[src/rtl/pwm_multi.sv]
// Multi-channel PWM generator: one shared period counter, per-channel shadow duties committed at the period boundary.
// Optional build macro PWM_DITHER_EN adds a per-channel fractional-duty accumulator (first-order dither).
module pwm_multi #(
    parameter int WIDTH     = 16,
    parameter int CHANNELS  = 2,
    parameter int FRAC_BITS = 4,
    localparam int CH_W     = (CHANNELS > 1) ? $clog2(CHANNELS) : 1
) (
    input  logic                       CLK_SYS,
    input  logic                       CLK_RST,
    input  logic                       PWM_En,
    input  logic [WIDTH-1:0]           PWM_Period,
    input  logic                       Duty_Wr,
    input  logic [CH_W-1:0]            Duty_Ch,
    input  logic [WIDTH+FRAC_BITS-1:0] Duty_Data,
    output logic [CHANNELS-1:0]        Duty_Pending,
    output logic                       Period_Start,
    output logic [CHANNELS-1:0]        PWM_Out
);

    localparam int DW = WIDTH + FRAC_BITS;

    logic [WIDTH-1:0] r_cnt;
    logic [WIDTH-1:0] r_periodAct;
    logic [WIDTH-1:0] w_periodEff;
    logic             w_wrap;
    logic             w_commit;
    logic             r_periodStart;

    // Periods shorter than 2 would leave no room for a low phase, so they are clamped.
    assign w_periodEff = (r_periodAct < WIDTH'(2)) ? WIDTH'(2) : r_periodAct;
    assign w_wrap      = (r_cnt == (w_periodEff - WIDTH'(1)));
    assign w_commit    = !PWM_En || w_wrap;

    always_ff @(posedge CLK_SYS or negedge CLK_RST) begin
        if (!CLK_RST) begin
            r_cnt         <= '0;
            r_periodAct   <= '1;
            r_periodStart <= 1'b0;
        end else begin
            if (!PWM_En || w_wrap) begin
                r_cnt <= '0;
            end else begin
                r_cnt <= r_cnt + WIDTH'(1);
            end
            if (w_commit) begin
                r_periodAct <= PWM_Period;
            end
            r_periodStart <= PWM_En && (r_cnt == '0);
        end
    end

    assign Period_Start = r_periodStart;

    for (genvar g = 0; g < CHANNELS; g++) begin : g_ch
        logic [DW-1:0]    r_shadow;
        logic [DW-1:0]    r_dutyAct;
        logic             r_pending;
        logic             r_out;
        logic             w_wrHit;
        logic [WIDTH-1:0] w_dutyInt;
        logic [WIDTH-1:0] w_dutyEff;

        assign w_wrHit   = Duty_Wr && (Duty_Ch == CH_W'(g));
        assign w_dutyInt = r_dutyAct[DW-1:FRAC_BITS];

        // A write in the commit cycle wins over the commit, so it stays pending for the next boundary.
        always_ff @(posedge CLK_SYS or negedge CLK_RST) begin
            if (!CLK_RST) begin
                r_shadow  <= '0;
                r_dutyAct <= '0;
                r_pending <= 1'b0;
            end else if (w_wrHit) begin
                r_shadow  <= Duty_Data;
                r_pending <= 1'b1;
            end else if (w_commit && r_pending) begin
                r_dutyAct <= r_shadow;
                r_pending <= 1'b0;
            end
        end

`ifdef PWM_DITHER_EN
        logic [FRAC_BITS-1:0] r_acc;
        logic                 r_carry;

        always_ff @(posedge CLK_SYS or negedge CLK_RST) begin
            if (!CLK_RST) begin
                r_acc   <= '0;
                r_carry <= 1'b0;
            end else if (w_commit) begin
                {r_carry, r_acc} <= {1'b0, r_acc} + {1'b0, r_dutyAct[FRAC_BITS-1:0]};
            end
        end

        assign w_dutyEff = (r_carry && (w_dutyInt != '1)) ? (w_dutyInt + WIDTH'(1)) : w_dutyInt;
`else
        logic w_unusedFrac;

        assign w_unusedFrac = ^r_dutyAct[FRAC_BITS-1:0];
        assign w_dutyEff    = w_dutyInt;
`endif

        always_ff @(posedge CLK_SYS or negedge CLK_RST) begin
            if (!CLK_RST) begin
                r_out <= 1'b0;
            end else begin
                r_out <= PWM_En && (r_cnt < w_dutyEff);
            end
        end

        assign PWM_Out[g]      = r_out;
        assign Duty_Pending[g] = r_pending;
    end

endmodule

[config.mk]
export PLATFORM = ihp-sg13g2
export DESIGN_NAME = pwm_multi
export DESIGN_NICKNAME = d
export VERILOG_FILES = /design/src/rtl/pwm_multi.sv
export SDC_FILE = /design/constraint.sdc
export NUM_CORES = 1
export LEC_CHECK = 0
export ABC_AREA = 1
export BUFFER_PORTS_ARGS = -buffer_cell sg13g2_buf_2
export CORE_ASPECT_RATIO = 0.9
export CORE_UTILIZATION = 50
export CTS_BUF_LIST = sg13g2_buf_4
export CTS_CLUSTER_DIAMETER = 100
export DETAILED_ROUTE_END_ITERATION = 8
export MAX_ROUTING_LAYER = Metal4
export PLACE_DENSITY = 0.78
export SLEW_MARGIN = 20
export SYNTH_ARGS = -nofsm -noshare
export SYNTH_HDL_FRONTEND = slang
export SYNTH_SLANG_ARGS = --single-unit
[constraint.sdc]
create_clock -name CLK_SYS -period 3.3 [get_ports CLK_SYS]
set_clock_uncertainty 0.05 [all_clocks]
set_input_delay 0.66 -clock CLK_SYS [delete_from_list [all_inputs] [get_ports CLK_SYS]]
set_output_delay 0.66 -clock CLK_SYS [all_outputs]
set_load 0.03 [all_outputs]
[ihp-sg13g2_excerpts/config.mk]
# Excerpt of ihp-sg13g2/config.mk
# A value set with ?= is a default, which the design's own settings replace.
export DONT_USE_CELLS += \
sg13g2_lgcp_1 \
sg13g2_sighold \
sg13g2_slgcp_1 \
sg13g2_dfrbp_2
export IO_PLACER_V ?= Metal2
export IO_PLACER_H ?= Metal3
export CORE_MARGIN ?= 17.5
export PLACE_DENSITY ?= 0.65
export MIN_ROUTING_LAYER    ?= Metal2
export MAX_ROUTING_LAYER    ?= Metal5
[ihp-sg13g2_excerpts/tech.lef]
# Excerpt of ihp-sg13g2/lef/sg13g2_tech.lef
LAYER Metal2
  TYPE ROUTING ;
  DIRECTION VERTICAL ;
  PITCH 0.48 ;
  WIDTH 0.20 ;
END Metal2
LAYER Metal3
  TYPE ROUTING ;
  DIRECTION HORIZONTAL ;
  PITCH 0.42 ;
  WIDTH 0.20 ;
END Metal3
LAYER Metal4
  TYPE ROUTING ;
  DIRECTION VERTICAL ;
  PITCH 0.48 ;
  WIDTH 0.20 ;
END Metal4
LAYER Metal5
  TYPE ROUTING ;
  DIRECTION HORIZONTAL ;
  PITCH 0.42 ;
  WIDTH 0.20 ;
END Metal5
# Excerpt of ihp-sg13g2/lef/sg13g2_stdcell.lef
SITE CoreSite
  CLASS CORE ;
  SIZE 0.48 BY 3.78 ;
END CoreSite
[ihp-sg13g2_excerpts/setRC.tcl]
# Excerpt of ihp-sg13g2/setRC.tcl
# Resistance in kohm and capacitance in pF, per um of wire. Final timing uses extracted values instead.
set_layer_rc -layer Metal2 -resistance 2.53519E-03 -capacitance 1.69121E-04
set_layer_rc -layer Metal3 -resistance 1.54329E-03 -capacitance 1.82832E-04
set_layer_rc -layer Metal4 -resistance 6.31424E-04 -capacitance 1.66454E-04
set_layer_rc -layer Metal5 -resistance 6.84051E-04 -capacitance 8.57431E-05
set_wire_rc -signal -resistance 2.07259E-03 -capacitance 1.73072E-04
set_wire_rc -clock -resistance 2.48603E-03 -capacitance 1.44812E-04
[ihp-sg13g2_excerpts/cells.lib]
/* An excerpt, not the whole library; the values are those that the flow read. It holds, for a
   selection of cell families, the type with the most total area after synthesis (run 1). Some cells
   of the worst setup path after synthesis (run 1) are included. Some of that path's arcs have their
   delay table, in full. Other cells, attributes and tables are omitted. */
/* ihp-sg13g2/lib/sg13g2_stdcell_typ_1p20V_25C.lib */
library (sg13g2_stdcell_typ_1p20V_25C) {
  delay_model : table_lookup;
  capacitive_load_unit (1,pf);
  leakage_power_unit : "1pW";
  time_unit : "1ns";
  voltage_unit : "1V";
  nom_temperature : 25;
  nom_voltage : 1.2;
  operating_conditions (sg13g2_stdcell_typ_1p20V_25C) {
    process : 1;
    temperature : 25;
    voltage : 1.2;
  }
  lu_table_template (TIMING_DELAY_7x7ds1) {
    variable_1 : input_net_transition;
    variable_2 : total_output_net_capacitance;
  }
  cell (sg13g2_a21oi_1) {
    area : 9.072;
    cell_leakage_power : 114.477;
    pin (Y) {
      direction : "output";
      function : "!((A1*A2)+B1)";
    }
    pin (A1) {
      direction : "input";
      capacitance : 0.00301392;
    }
    pin (A2) {
      direction : "input";
      capacitance : 0.00304949;
    }
    pin (B1) {
      direction : "input";
      capacitance : 0.00287829;
    }
  }
  cell (sg13g2_dfrbpq_1) {
    area : 48.9888;
    cell_leakage_power : 510.516;
    pin (Q) {
      direction : "output";
      function : "IQ";
    }
    pin (CLK) {
      direction : "input";
      capacitance : 0.00276968;
    }
    pin (D) {
      direction : "input";
      capacitance : 0.00141962;
    }
    pin (RESET_B) {
      direction : "input";
      capacitance : 0.00508666;
    }
    ff (IQ,IQN) {
      clear : "RESET_B'";
      clocked_on : "CLK";
      next_state : "D";
    }
  }
  cell (sg13g2_inv_1) {
    area : 5.4432;
    cell_leakage_power : 63.0032;
    pin (Y) {
      direction : "output";
      function : "!(A)";
    }
    pin (A) {
      direction : "input";
      capacitance : 0.00286745;
    }
  }
  cell (sg13g2_nand2_1) {
    area : 7.2576;
    cell_leakage_power : 81.2456;
    pin (Y) {
      direction : "output";
      function : "!(A*B)";
    }
    pin (A) {
      direction : "input";
      capacitance : 0.00288593;
    }
    pin (B) {
      direction : "input";
      capacitance : 0.00297812;
    }
  }
  cell (sg13g2_nand3_1) {
    area : 9.072;
    pin (Y) {
      direction : "output";
      function : "!(A*B*C)";
      timing () {
        related_pin : "B";
        timing_sense : negative_unate;
        timing_type : combinational;
        cell_fall (TIMING_DELAY_7x7ds1) {
          index_1 ("0.0186, 0.0966, 0.174, 0.3294, 0.6408, 1.263, 2.5074");
          index_2 ("0.001, 0.0234, 0.039, 0.0648, 0.108, 0.18, 0.3");
          values ( \
            "0.0533148, 0.188643, 0.281644, 0.435409, 0.692412, 1.12095, 1.83511", \
            "0.0793009, 0.223065, 0.316535, 0.470481, 0.727995, 1.15692, 1.87092", \
            "0.0964369, 0.254611, 0.349713, 0.504202, 0.761771, 1.19054, 1.9057", \
            "0.119542, 0.308527, 0.411013, 0.569884, 0.82877, 1.25777, 1.97299", \
            "0.151558, 0.395689, 0.514605, 0.689952, 0.960926, 1.39386, 2.10871", \
            "0.19783, 0.52577, 0.675432, 0.886294, 1.19177, 1.65365, 2.38264", \
            "0.268195, 0.709684, 0.911292, 1.18024, 1.55747, 2.09096, 2.88425" \
          );
        }
      }
    }
    pin (A) {
      direction : "input";
      capacitance : 0.00287977;
    }
    pin (B) {
      direction : "input";
      capacitance : 0.00300949;
    }
    pin (C) {
      direction : "input";
      capacitance : 0.00297917;
    }
  }
  cell (sg13g2_nor2_1) {
    area : 7.2576;
    cell_leakage_power : 82.9235;
    pin (Y) {
      direction : "output";
      function : "!(A+B)";
    }
    pin (A) {
      direction : "input";
      capacitance : 0.00304068;
    }
    pin (B) {
      direction : "input";
      capacitance : 0.00291906;
    }
  }
  cell (sg13g2_nor2_2) {
    area : 10.8864;
    pin (Y) {
      direction : "output";
      function : "!(A+B)";
      timing () {
        related_pin : "B";
        timing_sense : negative_unate;
        timing_type : combinational;
        cell_rise (TIMING_DELAY_7x7ds1) {
          index_1 ("0.0186, 0.0966, 0.174, 0.3294, 0.6408, 1.263, 2.5074");
          index_2 ("0.001, 0.0234, 0.039, 0.0648, 0.108, 0.18, 0.3");
          values ( \
            "0.0310609, 0.0993172, 0.144975, 0.219761, 0.344584, 0.552478, 0.899323", \
            "0.0515849, 0.133242, 0.179925, 0.255235, 0.380412, 0.588677, 0.935714", \
            "0.062146, 0.161613, 0.212425, 0.289809, 0.415365, 0.623506, 0.970105", \
            "0.0767924, 0.204997, 0.266687, 0.354271, 0.486423, 0.696637, 1.04305", \
            "0.0960221, 0.26652, 0.346924, 0.456857, 0.612191, 0.839146, 1.19266", \
            "0.121341, 0.34647, 0.454533, 0.599503, 0.797765, 1.07213, 1.46405", \
            "0.153764, 0.45101, 0.594452, 0.790402, 1.05603, 1.41106, 1.90204" \
          );
        }
      }
    }
    pin (A) {
      direction : "input";
      capacitance : 0.00580332;
    }
    pin (B) {
      direction : "input";
      capacitance : 0.00560432;
    }
  }
}
**Yosys cells after proc, flatten, opt, wreduce, memory -nomap -nowiden**

Cells that the tools add are included.

- Bits in registers: 117
- Input port bits: 41
- Output and inout bits: 5
- Logic and storage cells: 40

- Add/sub/neg operators: 2
- $lt $le $gt $ge: 3
- Equal/unequal tests: 1
- Mux-type cells: 6
- Bitwise gates (word level): 3
- Reductions and logical operators: 14

Operator list:

| cell | number |
|---|---|
| < comparator 16 bit | 2 |
| 2-to-1 mux 16 bit | 2 |
| adder 16 x 1 -> 16 bit, second input constant | 1 |
| equality test 16 bit | 1 |
| zero test 16 bit | 1 |
| < comparator 16 x 2 -> 1 bit, second input constant | 1 |
| subtractor 16 x 1 -> 16 bit, second input constant | 1 |
| logical AND 1 bit | 7 |
| 2-to-1 mux 1 bit | 4 |
| AND reduction 2 bit | 2 |
| nonzero test 2 bit | 2 |
| inverter 1 bit | 3 |
| zero test 1 bit | 1 |
| logical OR 1 bit | 1 |

**Logic depth before layout (Yosys ltp)**

Gate-level depths: netlist (run 1).

- Depth in word-level cells: 8
- Gate-level depth with buffers: 23
- Mapped depth without buffers: 21

**Worst setup path after synthesis (run 1)**

OpenSTA, ideal clock, no wires.

- Path type: register to register
- From: reg r_periodAct[11]
- To: reg g_ch[0].r_dutyAct[10]
- Library setup time: 118 ps
- Arrival: 1,685 ps
- Data required time: 3,132 ps
- Slack: 1,446 ps
- Stages on the path, launching flop included: 20
- Path buffers: 3
- Period minus slack after synthesis: 1,854 ps
- Cells stage by stage: dfrbpq_1 buf_8 nand2_2 nor2_1 nand2_2 nor2_2 nor3_2 nand4_1 nor3_2 nand3_1 nand2b_1 xnor2_1 nand2_2 nor2_2 nand3_1 nand2_2 buf_8 buf_8 nand3_1 nand2_2

- Cells in the longest elaborated chain, start to end: 7

RTL lines:

| element | line | RTL |
|---|---|---|
| start: declaration | 24 | `logic [WIDTH-1:0] r_periodAct;` |
| start signal: assignment | 47 | `r_periodAct <= PWM_Period;` |
| < comparator 16 x 2 -> 1 bit | 31 | `assign w_periodEff = (r_periodAct < WIDTH'(2)) ? WIDTH'(2) : r_periodAct;` |
| 2-to-1 mux 16 bit * | 31 |  |
| subtractor 16 x 1 -> 16 bit * | 32 | `assign w_wrap = (r_cnt == (w_periodEff - WIDTH'(1)));` |
| equality test 16 bit * | 32 |  |
| logical OR 1 bit * | 33 | `assign w_commit = !PWM_En \|\| w_wrap;` |
| logical AND 1 bit * | 76 | `end else if (w_commit && r_pending) begin` |
| AND reduction 2 bit (no source line) * | -- |  |
| end signal: assignment | 77 | `r_dutyAct <= r_shadow;` |
| end: declaration | 57 | `logic [DW-1:0] r_dutyAct;` |

Every way passes the cells marked *; elsewhere a longest branch is shown, timed or not.
A chain may end at the register's enable or synchronous reset.

**Worst setup path in the final report (run 1)**

- From: reg r_periodAct[11]
- To: reg g_ch[1].r_dutyAct[5]

- Cells in the longest elaborated chain, start to end: 7

RTL lines:

| element | line |
|---|---|
| < comparator 16 x 2 -> 1 bit | 31 |
| 2-to-1 mux 16 bit * | 31 |
| subtractor 16 x 1 -> 16 bit * | 32 |
| equality test 16 bit * | 32 |
| logical OR 1 bit * | 33 |
| logical AND 1 bit * | 76 |
| AND reduction 2 bit (no source line) * | -- |
| end signal: assignment | 77 |
| end: declaration | 57 |

Marked as above.

**The excerpt's cells in the synthesized netlist (run 1)**

Instances and area:

| cell type | number | area of all instances (um^2) |
|---|---|---|
| dfrbpq_1 | 101 | 4,947.9 |
| nand2_1 | 107 | 776.6 |
| nor2_1 | 77 | 558.8 |
| nand3_1 | 54 | 489.9 |
| a21oi_1 | 43 | 390.1 |
| inv_1 | 69 | 375.6 |
| nor2_2 | 5 | 54.4 |
| types not in the excerpt (20) | 186 | 1,986.2 |
| all cells | 642 | 9,579.5 |

**Worst setup path after synthesis (run 1), arc by arc**

OpenSTA, ideal clock, no wires.

- Path type: register to register
- Clock arrival at the launching flip-flop: 0.0000 ns

Arc by arc:

| cell type | pins | edge in and out | slew at the input (ns) | load (pF) | arc delay (ns) | arrival at the output (ns) |
|---|---|---|---|---|---|---|
| dfrbpq_1 | CLK to Q | rise to fall | 0.0000 | 0.0084 | 0.1635 | 0.1635 |
| buf_8 | A to X | fall to fall | 0.0358 | 0.0258 | 0.0800 | 0.2435 |
| nand2_2 | B to Y | fall to rise | 0.0258 | 0.0030 | 0.0298 | 0.2733 |
| nor2_1 | A to Y | rise to fall | 0.0250 | 0.0055 | 0.0380 | 0.3112 |
| nand2_2 | A to Y | fall to rise | 0.0290 | 0.0058 | 0.0301 | 0.3414 |
| nor2_2 | B to Y | rise to fall | 0.0280 | 0.0166 | 0.0431 | 0.3845 |
| nor3_2 | C to Y | fall to rise | 0.0400 | 0.0058 | 0.0746 | 0.4591 |
| nand4_1 | A to Y | rise to fall | 0.0758 | 0.0140 | 0.1830 | 0.6421 |
| nor3_2 | C to Y | fall to rise | 0.1896 | 0.0199 | 0.1823 | 0.8244 |
| nand3_1 | A to Y | rise to fall | 0.1779 | 0.0084 | 0.1414 | 0.9658 |
| nand2b_1 | B to Y | fall to rise | 0.1163 | 0.0051 | 0.0718 | 1.0376 |
| xnor2_1 | B to Y | rise to rise | 0.0539 | 0.0057 | 0.0968 | 1.1344 |
| nand2_2 | A to Y | rise to fall | 0.0818 | 0.0055 | 0.0561 | 1.1905 |
| nor2_2 | B to Y | fall to rise | 0.0404 | 0.0031 | 0.0436 | 1.2341 |
| nand3_1 | B to Y | rise to fall | 0.0352 | 0.0055 | 0.0864 | 1.3205 |
| nand2_2 | A to Y | fall to rise | 0.0738 | 0.0201 | 0.0682 | 1.3887 |
| buf_8 | A to X | rise to rise | 0.0595 | 0.0598 | 0.0989 | 1.4876 |
| buf_8 | A to X | rise to rise | 0.0443 | 0.0292 | 0.0794 | 1.5670 |
| nand3_1 | A to Y | rise to fall | 0.0291 | 0.0055 | 0.0749 | 1.6419 |
| nand2_2 | B to Y | fall to rise | 0.0774 | 0.0014 | 0.0435 | 1.6854 |

- Arrival: 1.6854 ns
- Data required time: 3.1317 ns
- Slack: 1.4462 ns

==> impl_metrics.env, run 1 <==
export IMPL_cts_repair_resized=0
export IMPL_fp_coreArea_um2=18700
export IMPL_grt_total_usage_pct=9.91
export IMPL_violations="fanout limit"
export IMPL_antenna_found_initial=0
export IMPL_rows=34
export IMPL_required_ns=3.42
export IMPL_fmax_mhz=392
export IMPL_yosysTopAreaCell="dfrbpq_1"
export IMPL_yosys_area_share_simple_pct=30.9
export IMPL_cts_made_buffers=17
export IMPL_rsz0062_at_grt="false"
export IMPL_clk_latency_ns=0.29
export IMPL_maxSlewViolCount=0
export IMPL_power_leakage_nw=574
export IMPL_period_share_pct=77.3
export IMPL_synth_area_per_cell_um2=14.9
export IMPL_ys_types=27
export IMPL_drtIter0Drc=228
export IMPL_cts_tree="done"
export IMPL_area_growth_synth_to_final_pct=6.59
export IMPL_routedWlPerCell_um=21.0
export IMPL_ant_nets=0
export IMPL_yosys_top_cells_area="dfrbpq_1, nand2_1, nor2_1, nand2_2, nand3_1"
export IMPL_vias_per_cell=5.77
export IMPL_drive_gt1_share_pct=16.0
export IMPL_fin_setup_tns_ns=0
export IMPL_finalHoldViolCount=0
export IMPL_io_buffers=41
export IMPL_routabilityCongestion=0.632
export IMPL_ios=46
export IMPL_synthXorXnorAreaFrac_pct=1.06
export IMPL_path_max_fanout=8
export IMPL_path_clk_slew_ns=0.06
export IMPL_p_per_area_nw_per_um2=263
export IMPL_register_area_um2=4950
export IMPL_drv_fanout=1
export IMPL_crit_path_start_kind="register"
export IMPL_switching_share_pct=19.5
export IMPL_postCtsHoldBufs=0
export IMPL_grt_max_degree=17
export IMPL_grt_pass1_wl_um=25700
export IMPL_hold_class="reg -> reg"
export IMPL_syn_nets=683
export IMPL_comb_power_share_pct=11.1
export IMPL_hpwl_um=12000
export IMPL_sequentialPowerShare_pct=71.2
export IMPL_use_metal3_pct=11.9
export IMPL_use_metal2_pct=17.1
export IMPL_p_int_mw=2.16
export IMPL_synth_compound_area_share_pct=8.37
export IMPL_h_tree_depth=4
export IMPL_fp_dieArea_um2=30100
export IMPL_start_util_pct=51.3
export IMPL_drv_cap=0
export IMPL_p_switching_uw=524
export IMPL_wl_um=15300
export IMPL_crit_path_end_kind="register"
export IMPL_drcViolationCount=0
export IMPL_top_usage_layer="Metal2"
export IMPL_final_nets=759
export IMPL_whs_ns=0.244
export IMPL_synth_seq_area_share_pct=51.7
export IMPL_synth_comb_area_leader="simple AND/OR/NAND/NOR gates"
export IMPL_cts_root_buf="buf_4"
export IMPL_syn_area_um2=9580
export IMPL_grt_pass1_vias=4332
export IMPL_ir_drop_v=0.00339
export IMPL_die_h_um=166
export IMPL_drt_pass1_iter_count=4
export IMPL_synth_cells=642
export IMPL_critPathKind="reg -> reg"
export IMPL_vias=4197
export IMPL_yosys_area_top_type_share_pct=51.7
export IMPL_well_tap_count=0
export IMPL_clock_sinks=101
export IMPL_use_metal4_pct=0.0743
export IMPL_tightest_slew_ns=0.262
export IMPL_synthMuxAreaShare_pct=0
export IMPL_netlist_top_cells_count="nand2_1, dfrbpq_1, nor2_1, inv_1, nand3_1"
export IMPL_status="finished with violations"
export IMPL_period_needed_ns=2.55
export IMPL_cts_post_setup_buffers_inserted=0
export IMPL_synth_ff_type="dfrbpq_1"
export IMPL_antenna_cells=0
export IMPL_critical_path_arrival_ns=2.68
export IMPL_overflow=0
export IMPL_ys_ff_latch=101
export IMPL_die_width_um=181
export IMPL_clockBufferDepth=2
export IMPL_synth_most_common_cell="nand2_1"
export IMPL_yosys_warnings=1
export IMPL_multiInputGateArea_um2=3860
export IMPL_pwr_share_clk_pct=17.7
export IMPL_slew_headroom_pct=89.5
export IMPL_setup_violations=0
export IMPL_fill_cells=1070
## worst max-delay path: stages, from the launching register on
cell,delay [ns]
dfrbpq_1,0.26
nand2_2,0.06
nor2_1,0.05
nand2_2,0.03
nor2_2,0.05
nor3_2,0.09
nand4_1,0.22
nor3_2,0.24
nand3_1,0.19
nand2b_1,0.11
xnor2_1,0.11
nand2_2,0.06
nor2_2,0.06
nand3_1,0.10
nand2_2,0.11
buf_1,0.15
buf_1,0.15
buf_1,0.17
nand3_1,0.12
nand2_1,0.06
## area by class of cell
class	count	share of cell area, %
clock buffers	17	2.42
clock inverters	11	0.586
flip-flops and latches	101	48.5
inverters	70	3.75
repair buffers	88	6.98
multi-input cells	440	37.8
## logic make-up after synthesis
group,count (synthesis)
buffers and inverters,101
xor gates and xnor gates,7
AOI/OAI and AO/OA,85
and+or+nand+nor,348
DFF,101
## per-layer routing
layer	wire length [µm]	vias to the layer above
Metal1	-	2299
Metal2	7800	1830
Metal3	7120	68
Metal4	367	0
Metal5	0	-
## power by group through the flow
| stage | logic (mW) | clock network, mW | registers, mW |
|---|---|---|---|
| 6_report | 0.299 | 0.474 | 1.91 |
| 5_1_grt | 0.339 | 0.528 | 1.93 |
| 4_1_cts | 0.300 | 0.484 | 1.91 |
| 3_5_place_dp | 0.298 | 0 | 1.93 |
| 3_3_place_gp | 0.282 | 0 | 1.93 |
| 2_1_floorplan | 0.230 | 0 | 1.91 |
## per-stage QoR
step	cells	setup WS (ns)	power [mW]	instance area, µm²	util [%]
after floorplan	642	1.45	2.14	9580	-
after detailed placement	699	0.800	2.23	9900	53.0
after global placement	699	0.906	2.21	9900	53.0
after CTS	727	0.761	2.70	10200	54.6
final	727	0.748	2.68	10200	54.6
after global routing	727	0.474	2.79	10200	54.6
## cells in the final DEF, fill, tap and decap left out, drive strengths merged, types with 14 or more instances in the layout
master,count
a21oi,44
a22oi,14
buf,105
dfrbpq,101
inv,81
nand2,155
nand3,54
nor2,82
nor3,27
o21ai,27
## flip-flops by register name (all words and copies together), names as in the netlist
signal and count:
r_periodAct 16, g_ch.r_shadow 32, g_ch.r_dutyAct 32, Period_Start 1
r_cnt 16, g_ch.r_pending 2, g_ch.r_out 2
## final timing paths
check | to | start | slack (ns) | cells after the start
setup reg to reg | g_ch[1].r_dutyAct[5] | r_periodAct[11] | 0.75 | 19
max in group asynchronous | g_ch[1].r_dutyAct[11] | CLK_RST | 1.91 | 4
setup / recovery | g_ch[1].r_dutyAct[5] | r_periodAct[11] | 0.75 | 19
hold / removal | r_cnt[0] | r_cnt[0] | 0.24 | 1
min in group asynchronous | g_ch[1].r_dutyAct[18] | CLK_RST | 0.54 | 1
hold reg to reg | r_cnt[0] | r_cnt[0] | 0.24 | 1
(Power assumes the default switching activity.)
==> run 2: changes to the inputs <==
==> constraint.sdc (replaced) <==
create_clock -name CLK_SYS -period 2.36 [get_ports CLK_SYS]
set_clock_uncertainty 0.05 [all_clocks]
set_input_delay 0.472 -clock CLK_SYS [delete_from_list [all_inputs] [get_ports CLK_SYS]]
set_output_delay 0.472 -clock CLK_SYS [all_outputs]
set_load 0.03 [all_outputs]
==> impl_metrics.env, run 2 (synthesized netlist as in run 1, its figures left out) <==
export IMPL_grt_max_degree=17
export IMPL_maxSlewViolCount=0
export IMPL_critPathKind="reg -> reg"
export IMPL_drtIter0Drc=254
export IMPL_reg2reg_to="g_ch[1].r_dutyAct[10]"
export IMPL_finalHoldViolCount=0
export IMPL_crit_path_start_kind="register"
export IMPL_crit_top_cell="nand3_1"
export IMPL_vias=4284
export IMPL_fin_setup_tns_ns=0
export IMPL_timing_final_ws_setup_ns=0.116
export IMPL_grt_pass1_vias=4366
export IMPL_r2r_cells=18
export IMPL_slew_headroom_pct=91.2
export IMPL_r2r_slack_ns=0.12
export IMPL_period_share_pct=95.1
export IMPL_drt_pass1_iter_count=4
export IMPL_path_max_fanout=6
export IMPL_reg_largest_list="g_ch.r_dutyAct (32), g_ch.r_shadow (32)"
export IMPL_path_clk_slew_ns=0.05
export IMPL_setup_violations=0
export IMPL_ant_nets=0
export IMPL_hp_start="g_ch[0].r_dutyAct[17]"
export IMPL_fp_dieArea_um2=30100
export IMPL_antenna_cells=0
export IMPL_overflow=0
export IMPL_crit_buf_inv=3
export IMPL_status="finished with violations"
export IMPL_fp_coreArea_um2=18700
export IMPL_drive_gt1_share_pct=19.9
export IMPL_grt_total_usage_pct=9.84
export IMPL_cts_made_buffers=17
export IMPL_well_tap_count=0
export IMPL_period_needed_ns=2.24
export IMPL_fmax_mhz=446
export IMPL_postCtsHoldBufs=0
export IMPL_io_buffers=41
export IMPL_final_nets=772
export IMPL_required_ns=2.49
export IMPL_rsz0062_at_grt="true"
export IMPL_die_width_um=181
export IMPL_wl_um=15300
export IMPL_vias_per_cell=5.79
export IMPL_holdPathEnd="g_ch[0].r_dutyAct[17]"
export IMPL_fill_cells=1079
export IMPL_routabilityCongestion=0.634
export IMPL_power_leakage_nw=559
export IMPL_rows=34
export IMPL_cts_root_buf="buf_4"
export IMPL_antenna_found_initial=0
export IMPL_drcViolationCount=0
export IMPL_hpwl_um=12000
export IMPL_ios=46
export IMPL_cts_tree="done"
export IMPL_clockBufferDepth=2
export IMPL_clock_sinks=101
export IMPL_place_ws_ns=0.103
export IMPL_slowest_delay_ns=0.21
export IMPL_final_cell_mix="nand2_1, dfrbpq_1, inv_1"
export IMPL_h_tree_depth=4
export IMPL_routedWlPerCell_um=20.7
export IMPL_mostFrequentLayoutCell="nand2_1"
export IMPL_grt_pass1_wl_um=25600
export IMPL_drv_cap=0
export IMPL_p_per_area_nw_per_um2=360
export IMPL_hold_class="reg -> reg"
export IMPL_crit_family="simple AND/OR/NAND/NOR gates"
export IMPL_ir_drop_v=0.00546
export IMPL_start_util_pct=51.3
export IMPL_reg2reg_from="r_periodAct[13]"
export IMPL_area_growth_synth_to_final_pct=8.94
export IMPL_crit_path_end_kind="register"
export IMPL_crit_chain="nand2_1 > nor2_2 > nand2_1 > nor2_2 > nor3_2 > nand4_1 > nor3_2 > buf_2 > nand3_1 > nor2b_2 > and2_1 > nor3_1 > nand3_1 > nand2_2 > buf_2 > buf_1 > nand3_1 > nand2_2"
export IMPL_min_path_cells=2
export IMPL_whs_ns=0.240
export IMPL_dpl_cell_area_um2=9980
export IMPL_critical_path_arrival_ns=2.37
export IMPL_drv_fanout=1
export IMPL_clk_latency_ns=0.29
export IMPL_tightest_slew_ns=0.220
export IMPL_critPathSlowestCell="nand4_1"
export IMPL_stdcell_area_um2=10400
export IMPL_violations="fanout limit"
export IMPL_die_h_um=166
## run 2: area by class of cell
class                      count  area (µm²)  share of cell area (%)
sequential                   101        4960                    47.5
multi-input combinational    440        3880                    37.2
clock inverter                11        59.9                   0.574
inverter                      70         385                    3.69
clock buffer                  17         247                    2.36
timing repair buffer         101         904                    8.66
## run 2: where the power goes
part	switching (mW)	total, mW	internal, mW
Sequential	0.110	2.67	2.56
Combinational	0.243	0.438	0.195
Clock	0.369	0.647	0.278
## run 2: worst max path at each step
stage / start / depth (start not counted) / slack, ns / endpoint
after floorplan: r_periodAct[11] / 19 / 0.51 / g_ch[1].r_dutyAct[10]
after global placement: r_periodAct[12] / 19 / 0.18 / r_periodAct[2]
after detailed placement: r_periodAct[13] / 19 / 0.10 / r_periodAct[4]
after CTS: r_periodAct[12] / 19 / 0.08 / g_ch[1].r_dutyAct[16]
after global routing: r_periodAct[13] / 18 / -0.06 / g_ch[0].r_dutyAct[9]
final: r_periodAct[13] / 18 / 0.12 / g_ch[1].r_dutyAct[10]
## run 2: routing by layer
| layer | GRT usage (%) | wire, µm | vias to the layer above |
|---|---|---|---|
| Metal1 | - | - | 2327 |
| Metal2 | 17.0 | 7740 | 1860 |
| Metal3 | 11.8 | 7120 | 97 |
| Metal4 | 0 | 455 | 0 |
| Metal5 | - | 0 | - |
## run 2: per-stage QoR
| stage | power [mW] | cells | utilization, % |
|---|---|---|---|
| 2_1_floorplan | 2.99 | 642 | - |
| 3_3_place_gp | 3.09 | 708 | 53.4 |
| 6_report | 3.76 | 740 | 55.8 |
| 5_1_grt | 3.92 | 740 | 55.8 |
| 4_1_cts | 3.76 | 736 | 55.0 |
| 3_5_place_dp | 3.12 | 708 | 53.4 |
## run 2: timing repair
| action | in CTS | in global routing |
|---|---|---|
| setup buffers | 0 | 4 |
| gates resized for setup | 0 | 32 |
| setup endpoints to repair | 0 | 62 |
## run 2: worst register-to-register path, delay by kind of cell, from the launching register on
family,cells,stage delay [ns]
simple gates,15,1.53
flops,1,0.20
buf+inv,3,0.35
==> run 3: changes to the inputs <==
--- a/config.mk
+++ b/config.mk
@@ -8,12 +8,13 @@
 export ABC_AREA = 1
 export BUFFER_PORTS_ARGS = -buffer_cell sg13g2_buf_2
 export CORE_ASPECT_RATIO = 0.9
-export CORE_UTILIZATION = 50
+export CORE_UTILIZATION = 61
 export CTS_BUF_LIST = sg13g2_buf_4
 export CTS_CLUSTER_DIAMETER = 100
+export CTS_CLUSTER_SIZE = 5
 export DETAILED_ROUTE_END_ITERATION = 8
 export MAX_ROUTING_LAYER = Metal4
-export PLACE_DENSITY = 0.78
+export PLACE_DENSITY = 0.92
 export SLEW_MARGIN = 20
 export SYNTH_ARGS = -nofsm -noshare
 export SYNTH_HDL_FRONTEND = slang
==> impl_metrics.env, run 3 (synthesized netlist as in run 1, its figures left out) <==
export IMPL_critPathKind="reg -> reg"
export IMPL_tightest_slew_ns=0.265
export IMPL_grt_total_usage_pct=11.8
export IMPL_topRoutingLayerUsed="Metal4"
export IMPL_drtIter0Drc=286
export IMPL_crit_chain="nand2_1 > nor2_2 > nand2_2 > nor2_2 > buf_1 > nor3_2 > nand4_1 > nor3_2 > buf_2 > nand3b_1 > nand2_1 > nand2_2 > nand2_2 > nand2_2 > nor2_2 > nand3_1 > nand2_2 > buf_1 > nand2_2 > buf_8 > nand2_2 > nand2_2"
export IMPL_die_h_um=154
export IMPL_fp_coreArea_um2=15400
export IMPL_switching_share_pct=19.9
export IMPL_drv_fanout=1
export IMPL_reg2reg_from="r_periodAct[7]"
export IMPL_finalHoldViolCount=0
export IMPL_timing_final_ws_setup_ns=0.109
export IMPL_holdPathEnd="g_ch[1].r_dutyAct[10]"
export IMPL_maxSlewViolCount=0
export IMPL_rows=31
export IMPL_p_int_mw=3.05
export IMPL_place_ws_ns=-0.0317
export IMPL_route_metal4_wl_um=644
export IMPL_grt_pass1_vias=4534
export IMPL_pwr_share_clk_pct=17.3
export IMPL_grt_max_degree=17
export IMPL_h_tree_depth=4
export IMPL_grt_pass1_wl_um=26200
export IMPL_hp_start="g_ch[1].r_dutyAct[10]"
export IMPL_r2r_slack_ns=0.11
export IMPL_ir_drop_v=0.00341
export IMPL_crit_top_cell="nand2_2"
export IMPL_crit_path_start_kind="register"
export IMPL_cts_made_buffers=17
export IMPL_critPathSlowestCell="dfrbpq_2"
export IMPL_path_max_fanout=8
export IMPL_reg_largest_list="g_ch.r_dutyAct (32), g_ch.r_shadow (32)"
export IMPL_start_util_pct=62.2
export IMPL_drv_cap=0
export IMPL_sequentialPowerShare_pct=70.2
export IMPL_p_per_area_nw_per_um2=356
export IMPL_r2r_cells=22
export IMPL_antenna_cells=0
export IMPL_drcViolationCount=0
export IMPL_drt_pass1_iter_count=4
export IMPL_crit_family="simple AND/OR/NAND/NOR gates"
export IMPL_antenna_found_initial=0
export IMPL_whs_ns=0.244
export IMPL_stdcell_area_um2=10700
export IMPL_rsz0062_at_grt="true"
export IMPL_mostFrequentLayoutCell="nand2_1"
export IMPL_clk_latency_ns=0.30
export IMPL_routabilityCongestion=0.611
export IMPL_slowest_delay_ns=0.20
export IMPL_status="finished with violations"
export IMPL_cts_root_buf="buf_4"
export IMPL_drive_gt1_share_pct=22.2
export IMPL_cts_tree="done"
export IMPL_critical_path_arrival_ns=2.38
export IMPL_dpl_cell_area_um2=9940
export IMPL_hpwl_um=12200
export IMPL_wl_metal3_um=6940
export IMPL_violations="fanout limit"
export IMPL_crit_path_end_kind="register"
export IMPL_slew_headroom_pct=89.4
export IMPL_fp_dieArea_um2=25700
export IMPL_p_switching_uw=759
export IMPL_clockBufferDepth=2
export IMPL_area_growth_synth_to_final_pct=11.7
export IMPL_comb_power_share_pct=12.4
export IMPL_path_clk_slew_ns=0.05
export IMPL_min_path_cells=2
export IMPL_hold_class="reg -> reg"
export IMPL_routedWlPerCell_um=21.0
export IMPL_postCtsHoldBufs=0
export IMPL_setup_violations=0
export IMPL_final_cell_mix="nand2_1, dfrbpq_1, inv_1"
export IMPL_wl_um=16100
export IMPL_period_share_pct=95.4
export IMPL_crit_buf_inv=4
export IMPL_vias_per_cell=5.94
export IMPL_ios=46
export IMPL_fill_cells=704
export IMPL_final_nets=798
export IMPL_ant_nets=0
export IMPL_wl_metal2_um=8540
export IMPL_well_tap_count=0
export IMPL_required_ns=2.49
export IMPL_fmax_mhz=444
export IMPL_reg2reg_to="g_ch[1].r_dutyAct[5]"
export IMPL_vias=4552
export IMPL_clock_sinks=101
export IMPL_power_leakage_nw=364
export IMPL_overflow=0
export IMPL_io_buffers=41
export IMPL_die_width_um=167
export IMPL_period_needed_ns=2.25
run 3: cell count changes in the layout (fill, tap and decap cells not counted), sizes merged:
| cell | delta |
|---|---|
| buf | +26 |
run 3: worst max path at each step:
stage / startpoint / end / slack [ns] / depth (start not counted)
after floorplan: r_periodAct[11] / g_ch[1].r_dutyAct[10] / 0.51 / 19
after global placement: r_periodAct[12] / r_periodAct[4] / 0.12 / 18
after detailed placement: r_periodAct[12] / r_periodAct[4] / -0.03 / 19
after CTS: r_periodAct[12] / r_periodAct[4] / 0.04 / 22
after global routing: r_periodAct[9] / g_ch[1].r_dutyAct[19] / -0.07 / 23
final: r_periodAct[7] / g_ch[1].r_dutyAct[5] / 0.11 / 22
run 3: metal layers:
metal	vias to the layer above	track usage, %
Metal1	2380	-
Metal2	2031	21.6
Metal3	141	13.2
Metal4	0	0.0720
Metal5	-	-
run 3: worst min-delay path, delay by kind of cell (launching register included):
family | cells | cell delay, ns
flip-flops | 1 | 0.19
AND/OR/NAND/NOR | 2 | 0.07
run 3: layout make-up:
cell class,count,area (µm²),share of cell area (%)
clock inverters,11,59.9,0.559
clock buffers,17,247,2.31
flip-flops and latches,101,4970,46.4
multi-input cells,440,3930,36.7
inverters,70,385,3.59
repair buffers,127,1110,10.4
run 3: power groups by stage:
stage | logic [mW] | clock network, mW | registers [mW]
2_1_floorplan | 0.322 | 0 | 2.67
3_3_place_gp | 0.397 | 0 | 2.69
3_5_place_dp | 0.427 | 0 | 2.70
4_1_cts | 0.429 | 0.675 | 2.67
5_1_grt | 0.531 | 0.734 | 2.69
6_report | 0.474 | 0.661 | 2.68
run 3: repair_timing:
action	4_1_cts	5_1_grt
setup buffers	4	34
setup endpoints to repair	13	63
gates resized for setup	1	53
pin swaps	1	22
run 3: metrics by stage:
step	cells	setup TNS [ns]	util [%]	total power, mW
floorplan	642	0	-	2.99
global route	766	-2.03	69.5	3.96
finish	766	0	69.5	3.81
CTS	733	0	66.7	3.78
detailed placement	701	-0.0921	64.5	3.13
global placement	701	0	64.5	3.09
